### src/rtl/rom_arbiter.sv
`default_nettype none
// ============================================================================
//  Module      : rom_arbiter
//  Description : Round-robin arbiter sharing one 64K byte ROM between a CPU
//                port and a blitter port; fixed 4-cycle access.
//  Revision    : 1.0 - initial release
// ============================================================================
module rom_arbiter (
    input  logic        clock_i,
    input  logic        reset_n_i,
    input  logic        cpu_req_i,
    input  logic [15:0] cpu_address_i,
    output logic        cpu_ack_o,
    output logic [7:0]  cpu_data_o,
    input  logic        blt_req_i,
    input  logic [15:0] blt_address_i,
    output logic        blt_ack_o,
    output logic [7:0]  blt_data_o,
    output logic [15:0] rom_address_o,
    input  logic [7:0]  rom_data_i,
    output logic        busy_o
);

    localparam logic [1:0] ST_IDLE  = 2'd0;
    localparam logic [1:0] ST_ISSUE = 2'd1;
    localparam logic [1:0] ST_WAIT  = 2'd2;
    localparam logic [1:0] ST_ACK   = 2'd3;

    localparam logic GRANT_CPU = 1'b0;
    localparam logic GRANT_BLT = 1'b1;

    logic [1:0]  state_q,       state_d;
    logic [15:0] rom_address_q, rom_address_d;
    logic        grant_id_q,    grant_id_d;
    logic        last_grant_q,  last_grant_d;
    logic [7:0]  cpu_data_q,    cpu_data_d;
    logic [7:0]  blt_data_q,    blt_data_d;

    logic        w_winner;
    logic        w_any_req;

    // On a tie the port that did not win last time gets the slot.
    always_comb begin
        w_any_req = cpu_req_i | blt_req_i;
        if (cpu_req_i && blt_req_i) begin
            w_winner = ~last_grant_q;
        end else if (blt_req_i) begin
            w_winner = GRANT_BLT;
        end else begin
            w_winner = GRANT_CPU;
        end
    end

    always_comb begin
        state_d       = state_q;
        rom_address_d = rom_address_q;
        grant_id_d    = grant_id_q;
        last_grant_d  = last_grant_q;
        cpu_data_d    = cpu_data_q;
        blt_data_d    = blt_data_q;
        case (state_q)
            ST_IDLE: begin
                if (w_any_req) begin
                    state_d       = ST_ISSUE;
                    grant_id_d    = w_winner;
                    last_grant_d  = w_winner;
                    rom_address_d = (w_winner == GRANT_BLT) ? blt_address_i : cpu_address_i;
                end
            end
            ST_ISSUE: begin
                state_d = ST_WAIT;
            end
            ST_WAIT: begin
                state_d = ST_ACK;
                if (grant_id_q == GRANT_BLT) begin
                    blt_data_d = rom_data_i;
                end else begin
                    cpu_data_d = rom_data_i;
                end
            end
            ST_ACK: begin
                state_d = ST_IDLE;
            end
            default: begin
                state_d = ST_IDLE;
            end
        endcase
    end

    // Reset also aborts any in-flight access: no ack and no capture follow.
    always_ff @(posedge clock_i) begin
        if (!reset_n_i) begin
            state_q       <= ST_IDLE;
            rom_address_q <= 16'h0000;
            grant_id_q    <= GRANT_CPU;
            last_grant_q  <= GRANT_BLT;
            cpu_data_q    <= 8'h00;
            blt_data_q    <= 8'h00;
        end else begin
            state_q       <= state_d;
            rom_address_q <= rom_address_d;
            grant_id_q    <= grant_id_d;
            last_grant_q  <= last_grant_d;
            cpu_data_q    <= cpu_data_d;
            blt_data_q    <= blt_data_d;
        end
    end

    assign cpu_ack_o     = (state_q == ST_ACK) && (grant_id_q == GRANT_CPU);
    assign blt_ack_o     = (state_q == ST_ACK) && (grant_id_q == GRANT_BLT);
    assign cpu_data_o    = cpu_data_q;
    assign blt_data_o    = blt_data_q;
    assign rom_address_o = rom_address_q;
    assign busy_o        = (state_q != ST_IDLE);

endmodule
`default_nettype wire
### config.mk
export PLATFORM = asap7
export DESIGN_NAME = rom_arbiter
export DESIGN_NICKNAME = d
export VERILOG_FILES = /design/src/rtl/rom_arbiter.sv
export SDC_FILE = /design/constraint.sdc
export NUM_CORES = 1
export LEC_CHECK = 0
export ABC_AREA = 1
export ABC_CLOCK_PERIOD_IN_PS = 200
export BUFFER_PORTS_ARGS = -buffer_cell BUFx2_ASAP7_75t_R
export CAP_MARGIN = 20
export CORE_MARGIN = 1
export CORE_UTILIZATION = 51
export CORNER = BC
export CTS_CLUSTER_DIAMETER = 8
export DETAILED_ROUTE_END_ITERATION = 16
export GPL_TIMING_DRIVEN = 0
export HOLD_SLACK_MARGIN = 15.0
export PLACE_DENSITY = 0.91
export SLEW_MARGIN = 20
export SYNTH_ARGS = -nofsm -noshare
export SYNTH_HDL_FRONTEND = slang
export SYNTH_SLANG_ARGS = --single-unit
### constraint.sdc
# times in ps, capacitances in fF
create_clock -name clock_i -period 200 [get_ports clock_i]
set_input_delay 20 -clock clock_i [delete_from_list [all_inputs] [get_ports clock_i]]
set_output_delay 20 -clock clock_i [all_outputs]
set_load 0.5 [all_outputs]
==> results of run 1 <==
[sequential cells by signal (all words and copies together), names as in the netlist]
register and count:
cpu_data_o 8, grant_id_q 1, rom_address_o 16, last_grant_q 1
blt_data_o 8, state_q 2
[power groups by stage]
stage	clock, mW	combinational [mW]	sequential (mW)
floorplan	0	0.160	0.326
global placement	0	0.217	0.327
detailed placement	0	0.220	0.327
CTS	0.150	0.262	0.316
global route	0.158	0.276	0.318
finish	0.149	0.264	0.316
[metal layers]
metal	up-vias	wire length, um	global-route usage (%)
M3	154	344	20.8
M5	0	39	3.72
M6	0	0	0
M2	1323	218	17.3
M4	43	82	5.25
M1	1080	-	-
M7	-	0	0
[path summary, 6_finish.rpt]
| check | startpoint | endpoint | slack [ps] | depth (start not counted) |
|---|---|---|---|---|
| hold reg to reg | cpu_data_o[1] | cpu_data_o[1] | 49 | 2 |
| setup reg to reg | last_grant_q | rom_address_o[9] | 32 | 7 |
| hold / removal | cpu_address_i[4] | rom_address_o[4] | 15 | 6 |
| setup / recovery | last_grant_q | rom_address_o[9] | 32 | 7 |
[cell type report]
type / instances / area [um^2]
clock buffers: 7 / 0.598
multi-input cells: 148 / 15.1
inverters: 55 / 2.43
repair buffers: 155 / 11.3
plain buffers: 13 / 1.41
fillers: 245 / 12.2
flip-flops and latches: 36 / 10.5
well taps: 54 / 1.57
[metrics by stage]
stage          instance area (um^2)  instances  hold slack (ps)  total power, mW  util, %
3_5_place_dp                   36.6        382             38.3            0.547     66.4
2_1_floorplan                  29.5        252             22.9            0.486        -
4_1_cts                        42.9        467             15.1            0.728     77.8
6_report                       43.0        468             15.4            0.730     77.9
5_1_grt                        43.0        468             15.0            0.752     77.9
3_3_place_gp                   36.6        382             38.0            0.544     66.4
[worst max-delay path: stages, from the launching register on]
cell and delay, ps:
DFFHQNx1 42, INVx1 14, NAND2x1 24, BUFx3 30, AOI21x1 13, NOR2x1 10
AOI21x1 9, BUFx2 14
[repair_timing]
action / 4_1_cts / 5_1_grt
resized for setup: 0 / 0
hold endpoints to repair: 32 / 1
hold buffers: 78 / 1
[cells by family after synthesis]
logic type / Yosys count
buf+inv: 68
simple gates: 81
compound gates: 67
flops: 36
[layout by cell type, fill, tap and decap left out, drive strengths merged]
| master | n |
|---|---|
| OAI21 | 32 |
| NOR2 | 37 |
| BUF | 175 |
| INV | 55 |
| OA211 | 1 |
| NAND3 | 1 |
| NAND2 | 25 |
| AND3 | 1 |
| OA21 | 1 |
| AOI21 | 33 |
| DFFHQN | 36 |
| AND2 | 17 |
==> flow_summary.json, run 1 <==
{
  "sw_frac_of_total_pct": 32.4,
  "drtIter0Drc": 16,
  "yosys.area_share.simple_pct": 24.9,
  "fin_crit_ps": 168,
  "rsz0062_at_grt": "false",
  "synthesis.area_um2": 29.5,
  "cp_data_arrival_time_ps": 199,
  "grt.total_usage_pct": 9.67,
  "hold_viol": 0,
  "post-cts-setup-buffers": 0,
  "slew_headroom_pct": 82.4,
  "cts_tree": "done",
  "seq_power_share_pct": 43.4,
  "clock_sinks": 36,
  "rows": 27,
  "num_io_pins": 79,
  "place_ws_ps": 39.2,
  "drt-vias-per-instance": 5.56,
  "die_h_um": 9.60,
  "grt_max_degree": 11,
  "worstSetupEndpointType": "flop",
  "leakage_nw": 24.3,
  "ant_nets": 0,
  "final_nets": 458,
  "wire_per_inst_um": 1.46,
  "diodes": 0,
  "ir_drop_mv": 3.99,
  "outcome": "finished clean",
  "overflow": 0,
  "intPower_mw": 0.493,
  "synthAdderAreaFrac_pct": 0,
  "yosys-top-cells-count": "INVx1, DFFHQNx1, NOR2x1, AOI21x1, OAI21x1",
  "p_per_area_mw_per_mm2": 17000,
  "synth.area.top_cells": "DFFHQNx1, AOI21x1, OAI21x1",
  "combPwrFrac_pct": 36.2,
  "initial_core_util_pct": 53.5,
  "max_cap_viol_count": 0,
  "synth.top_cell.area_share_pct": 35.6,
  "die_area_um2": 92.2,
  "hold_class": "input port to flop",
  "wl_um": 684,
  "setup_viol": 0,
  "worstMarginPinSlew_ps": 56.2,
  "netlist_instances": 252,
  "worstPathMaxFanout": 10,
  "port_buffers": 76,
  "yosysSeqAreaShare_pct": 35.6,
  "synth_comb_area_leader": "compound AO/OA/AOI/OAI gates",
  "cts.clk_slew.worst_paths_ps": 25,
  "dr.pass1.iters": 2,
  "yosysUniqueCellTypes": 20,
  "fin_ws_ps": 32.2,
  "yosysMostFrequentCell": "INVx1",
  "cts_max_path_buffers": 2,
  "grt_pass1_wl_um": 1120,
  "ys_seq_elements": 36,
  "die_w_um": 9.60,
  "drv_slew": 0,
  "hpwl_um": 446,
  "clock_latency_ps": 38,
  "syn_nets": 296,
  "synth-async-reset-ratio_pct": 0,
  "p_clk_share_pct": 20.4,
  "drc": 0,
  "syn2layout_area_growth_pct": 45.7,
  "yosysTopAreaCell": "DFFHQNx1",
  "synth_flop_cell": "DFFHQNx1",
  "max_freq_mhz": 5960,
  "vias": 2600,
  "fin_setup_tns_ps": 0,
  "power_switching_mw": 0.237,
  "cts_root_buf": "BUFx2",
  "synth-compound-area-share_pct": 26.5,
  "cts_htree_levels": 2,
  "startpoint_type": "flop",
  "synth-xor-area-share_pct": 0,
  "yosys_warnings": 1,
  "drive_above_1_share_pct": 47.8,
  "place.gp.congestion": 0.515,
  "cts_buffers": 5,
  "avgSynthCellArea_um2": 0.117,
  "required_ps": 231,
  "grt_pass1_vias": 2648,
  "timing.final.crit_share_pct": 83.9,
  "criticalPathCategory": "flop to flop",
  "clock_skew_ps": 2.77,
  "core_um2": 55.1
}
(Power assumes the default switching activity.)
==> inputs of run 2 (changes only) <==
--- a/config.mk
+++ b/config.mk
@@ -6,7 +6,7 @@
 export NUM_CORES = 1
 export LEC_CHECK = 0
 export ABC_AREA = 1
-export ABC_CLOCK_PERIOD_IN_PS = 200
+export ABC_CLOCK_PERIOD_IN_PS = 155
 export BUFFER_PORTS_ARGS = -buffer_cell BUFx2_ASAP7_75t_R
 export CAP_MARGIN = 20
 export CORE_MARGIN = 1
==> constraint.sdc (replaced) <==
# times in ps, capacitances in fF
create_clock -name clock_i -period 155 [get_ports clock_i]
set_input_delay 15.5 -clock clock_i [delete_from_list [all_inputs] [get_ports clock_i]]
set_output_delay 15.5 -clock clock_i [all_outputs]
set_load 0.5 [all_outputs]
==> flow_summary.json, run 2 (same netlist as run 1, synthesis figures left out) <==
{
  "cts_htree_levels": 2,
  "p_per_area_mw_per_mm2": 21300,
  "final_nets": 494,
  "cts_buffers": 5,
  "busiest_layer": "M3",
  "hold_viol": 0,
  "worstSetupEndpointType": "output port",
  "worstPathMaxFanout": 4,
  "hold_depth": 5,
  "overflow": 0,
  "required_ps": 140,
  "grt_pass1_wl_um": 1270,
  "final_util_pct": 83.4,
  "syn2layout_area_growth_pct": 55.9,
  "core_um2": 55.1,
  "intPower_mw": 0.655,
  "hpwl_um": 446,
  "grt_max_degree": 11,
  "reg2reg_depth": 6,
  "die_area_um2": 92.2,
  "die_w_um": 9.60,
  "cts_root_buf": "BUFx2",
  "cts.clk_slew.worst_paths_ps": 25,
  "grt.total_usage_pct": 11.2,
  "grt_pass1_vias": 2879,
  "ir_drop_mv": 7.21,
  "cp_data_arrival_time_ps": 146,
  "rsz0062_at_grt": "true",
  "setup_viol": 2,
  "clock_skew_ps": 2.61,
  "worstMarginPinSlew_ps": 51.3,
  "finalPower_mw": 0.980,
  "cts_tree": "done",
  "violations": "negative setup slack",
  "grt_util_m2_pct": 19.5,
  "timing.final.crit_share_pct": 104,
  "final_common_cell": "BUFx2",
  "largest_reg_flops": 16,
  "dp.cells": 382,
  "leakage_nw": 26.9,
  "p_clk_share_pct": 19.9,
  "drtIter0Drc": 25,
  "drc": 0,
  "hold_class": "input port to flop",
  "combPwrFrac_pct": 38.4,
  "drv_slew": 0,
  "rows": 27,
  "wire_per_inst_um": 1.70,
  "startpoint": "state_q[1]",
  "finalNonFillerCells": 504,
  "diodes": 0,
  "drt-vias-per-instance": 5.61,
  "power_switching_mw": 0.325,
  "outcome": "finished with violations",
  "r2r_end": "cpu_data_o[4]",
  "criticalPathCategory": "flop to output port",
  "fillers": 220,
  "drive_above_1_share_pct": 52.2,
  "seq_power_share_pct": 41.7,
  "ant_nets": 0,
  "use_m4_pct": 4.93,
  "num_io_pins": 79,
  "place_ws_ps": -5.76,
  "multi_input_area_um2": 15.3,
  "dr.pass1.iters": 4,
  "place.gp.congestion": 0.515,
  "fin_ws_ps": -6.26,
  "port_buffers": 76,
  "max_cap_viol_count": 0,
  "finish.instance_area_um2": 46.0,
  "fin_crit_ps": 161,
  "initial_core_util_pct": 53.5,
  "placed_area_um2": 36.6,
  "clock_sinks": 36,
  "startpoint_type": "flop",
  "most-common-layout-cells": "BUFx2, INVx1, DFFHQNx1, NOR2x1, AOI21x1",
  "regToRegSetupSlack_ps": 4,
  "timing.rr.start": "state_q[0]",
  "grt_use_m3_pct": 25.9,
  "max_freq_mhz": 6200,
  "slew_headroom_pct": 84.0,
  "regArea_um2": 10.5,
  "sw_frac_of_total_pct": 33.1,
  "wl_um": 856,
  "die_h_um": 9.60,
  "cts_max_path_buffers": 2,
  "vias": 2829,
  "endpoint": "cpu_ack_o",
  "clock_latency_ps": 38
}
run 2: changes by cell type in the layout (fill, tap and decap cells not counted), sizes merged:
| cell | change |
|---|---|
| BUF | +35 |
| NAND2 | +1 |
run 2: per-stage QoR:
step	hold WS, ps	setup TNS [ps]
floorplan	18.4	0
global placement	33.5	-24.8
detailed placement	33.8	-41.0
CTS	10.6	-4.34
global route	15.3	-24.2
finish	15.8	-9.19
run 2: worst min-delay path by stage:
stage,startpoint,endpoint
floorplan,rom_data_i[1],blt_data_o[1]
detailed placement,blt_address_i[4],rom_address_o[4]
CTS,cpu_address_i[4],rom_address_o[4]
global placement,blt_address_i[6],rom_address_o[6]
global route,reset_n_i,state_q[0]
finish,rom_data_i[5],blt_data_o[5]
run 2: repair_timing:
action / in CTS / in global routing
pin swaps: 1 / 2
hold buffers: 102 / 6
endpoints found under the setup margin: 13 / 21
setup buffers: 2 / 4
cloned: 0 / 1
hold endpoints to repair: 33 / 6
resized for setup: 2 / 5
run 2: area by class of cell:
cell class,count,area share (%)
Sequential cell,36,22.8
Tap cell,54,3.43
Clock buffer,7,1.30
Inverter,55,5.30
Buffer,13,3.27
Multi-Input combinational cell,149,33.4
Timing Repair Buffer,190,30.5
run 2: layer usage:
metal	up-vias	wire, um
M1	1153	-
M2	1441	256
M3	189	470
M4	46	92
M5	0	36
M6	0	0
M7	-	0
run 2: power groups by stage:
stage	combinational (mW)	clock, mW	sequential (mW)
2_1_floorplan	0.207	0	0.420
3_3_place_gp	0.280	0	0.422
3_5_place_dp	0.283	0	0.422
4_1_cts	0.348	0.194	0.408
5_1_grt	0.390	0.203	0.410
6_report	0.376	0.195	0.409
run 2: critical path, cell delays in order (launching register included):
cell and delay [ps]:
DFFHQNx1 49, INVx1 13, NAND2x1 18, NOR2x1 12
BUFx3 15
==> inputs of run 3 (changes only) <==
--- a/config.mk
+++ b/config.mk
@@ -7,16 +7,17 @@
 export LEC_CHECK = 0
 export ABC_AREA = 1
 export ABC_CLOCK_PERIOD_IN_PS = 155
-export BUFFER_PORTS_ARGS = -buffer_cell BUFx2_ASAP7_75t_R
 export CAP_MARGIN = 20
 export CORE_MARGIN = 1
-export CORE_UTILIZATION = 51
+export CORE_UTILIZATION = 54
 export CORNER = BC
 export CTS_CLUSTER_DIAMETER = 8
+export CTS_CLUSTER_SIZE = 30
 export DETAILED_ROUTE_END_ITERATION = 16
+export DONT_BUFFER_PORTS = 1
 export GPL_TIMING_DRIVEN = 0
 export HOLD_SLACK_MARGIN = 15.0
-export PLACE_DENSITY = 0.91
+export PLACE_DENSITY = 0.82
 export SLEW_MARGIN = 20
 export SYNTH_ARGS = -nofsm -noshare
 export SYNTH_HDL_FRONTEND = slang
==> constraint.sdc (replaced) <==
# times in ps, capacitances in fF
create_clock -name clock_i -period 155 [get_ports clock_i]
set_input_delay 7.75 -clock clock_i [delete_from_list [all_inputs] [get_ports clock_i]]
set_output_delay 7.75 -clock clock_i [all_outputs]
set_load 0.5 [all_outputs]
==> flow_summary.json, run 3 (same netlist as run 1, synthesis figures left out) <==
{
  "drt-vias-per-instance": 5.81,
  "max_freq_mhz": 6310,
  "crit_top_cell": "AOI21x1",
  "grt_pass1_wl_um": 1060,
  "die_h_um": 9.39,
  "finish.instance_area_um2": 44.9,
  "fin_crit_ps": 158,
  "criticalPathCategory": "flop to flop",
  "grt_max_degree": 13,
  "hold_class": "input port to flop",
  "leakage_nw": 25.9,
  "wl_m2_um": 290,
  "timing.final.crit_share_pct": 102,
  "multi_input_area_um2": 15.3,
  "hold_viol": 0,
  "grt.total_usage_pct": 9.36,
  "p_per_area_mw_per_mm2": 23900,
  "setup_viol": 2,
  "cp_data_arrival_time_ps": 187,
  "clock_latency_ps": 39,
  "vias": 2824,
  "core_um2": 53.5,
  "port_buffers": 0,
  "wl_m4_um": 92,
  "worstMarginPinSlew_ps": 55.1,
  "dr.pass1.iters": 4,
  "sw_frac_of_total_pct": 31.2,
  "cts.clk_slew.worst_paths_ps": 28,
  "cts_tree": "done",
  "wire_per_inst_um": 1.88,
  "intPower_mw": 0.739,
  "overflow": 0,
  "slowest_stage": "DFFHQNx1",
  "drv_slew": 0,
  "wl_um": 912,
  "startpoint_type": "flop",
  "wl_m3_um": 466,
  "largest_reg_flops": 16,
  "drtIter0Drc": 47,
  "violations": "negative setup slack",
  "diodes": 0,
  "drive_above_1_share_pct": 50.0,
  "initial_core_util_pct": 55.1,
  "cts_htree_levels": 2,
  "rsz0062_at_grt": "true",
  "place.gp.congestion": 0.517,
  "drc": 0,
  "die_w_um": 9.39,
  "fillers": 210,
  "slew_headroom_pct": 82.8,
  "die_area_um2": 88.1,
  "required_ps": 183,
  "grt_pass1_vias": 2429,
  "clock_skew_ps": 3.24,
  "placed_area_um2": 31.1,
  "fin_ws_ps": -3.37,
  "max_cap_viol_count": 0,
  "finalNonFillerCells": 486,
  "p_clk_share_pct": 28.7,
  "crit_chain": "INVx1 -> NAND2x2 -> BUFx4f -> AOI21x1 -> NOR2x1 -> AOI21x1",
  "final_nets": 475,
  "ir_drop_mv": 9.31,
  "regArea_um2": 10.5,
  "syn2layout_area_growth_pct": 52.4,
  "final_util_pct": 83.9,
  "worstPathMaxFanout": 10,
  "clock_sinks": 36,
  "seq_power_share_pct": 38.1,
  "combPwrFrac_pct": 33.2,
  "worstSetupEndpointType": "flop",
  "slowest_delay_ps": 43,
  "outcome": "finished with violations",
  "num_io_pins": 79,
  "hpwl_um": 403,
  "cts_root_buf": "BUFx2",
  "rows": 27,
  "ant_nets": 0,
  "final_common_cell": "BUFx2",
  "most-common-layout-cells": "BUFx2, INVx1, DFFHQNx1, NOR2x1, AOI21x1",
  "power_switching_mw": 0.335,
  "cts_buffers": 5,
  "cts_max_path_buffers": 2,
  "dp.cells": 306
}
==> run 3: per-layer routing <==
layer / vias to the layer above / share of wire [%] / track usage, %
M1: 1116 / - / -
M4: 51 / 10 / 4.15
M3: 206 / 51 / 19.3
M2: 1451 / 32 / 17.7
M6: 0 / 0 / 0
M7: - / 0 / 0
M5: 0 / 6.7 / 4.53
==> run 3: path summary, 6_finish.rpt <==
path,depth (start not counted),slack (ps),from,end
max,6,-3,last_grant_q,rom_address_o[12]
min,6,17,blt_address_i[0],rom_address_o[0]
max reg2reg,6,-3,last_grant_q,rom_address_o[12]
min reg2reg,2,49,cpu_data_o[5],cpu_data_o[5]
==> run 3: area by class of cell <==
| type | count | share of cell area [%] |
|---|---|---|
| clock inverters | 1 | 0.162 |
| inverters | 55 | 5.42 |
| plain buffers | 13 | 3.34 |
| well taps | 54 | 3.50 |
| multi-input cells | 149 | 34.0 |
| flip-flops and latches | 36 | 23.4 |
| repair buffers | 171 | 27.9 |
| clock buffers | 7 | 2.30 |
==> run 3: critical path: cells and delay by family, from the launching register on <==
kind / cells / cell delay (ps)
buffers and inverters: 2 / 44
flip-flops: 1 / 43
AND/OR/NAND/NOR: 2 / 30
AO/OA/AOI/OAI: 2 / 25
==> run 3: through the flow <==
| step | power (mW) | hold slack [ps] | setup WS, ps | TNS (ps) |
|---|---|---|---|---|
| floorplan | 0.627 | 10.7 | 5.52 | 0 |
| global placement | 0.644 | 11.2 | -5.03 | -34.3 |
| detailed placement | 0.647 | 11.5 | -6.12 | -42.1 |
| CTS | 1.01 | -18.1 | 2.25 | 0 |
| global route | 1.10 | 16.3 | -8.12 | -34.4 |
| finish | 1.07 | 17.3 | -3.37 | -3.89 |
==> run 3: power by group through the flow <==
stage                     combinational, mW  clock [mW]  sequential, mW
after floorplan                       0.207           0           0.420
after global placement                0.223           0           0.422
after detailed placement              0.225           0           0.422
after CTS                             0.294       0.307           0.408
after global routing                  0.368       0.319           0.411
final                                 0.356       0.308           0.409
==> run 3: what timing repair did <==
action                                  CTS  global route
endpoints found under the setup margin   11            20
hold endpoints to repair                 35            25
setup buffers                             1             4
pin swaps                                 0             2
hold buffers                            101            65
gates cloned                              0             1
gates resized for setup                   1             3
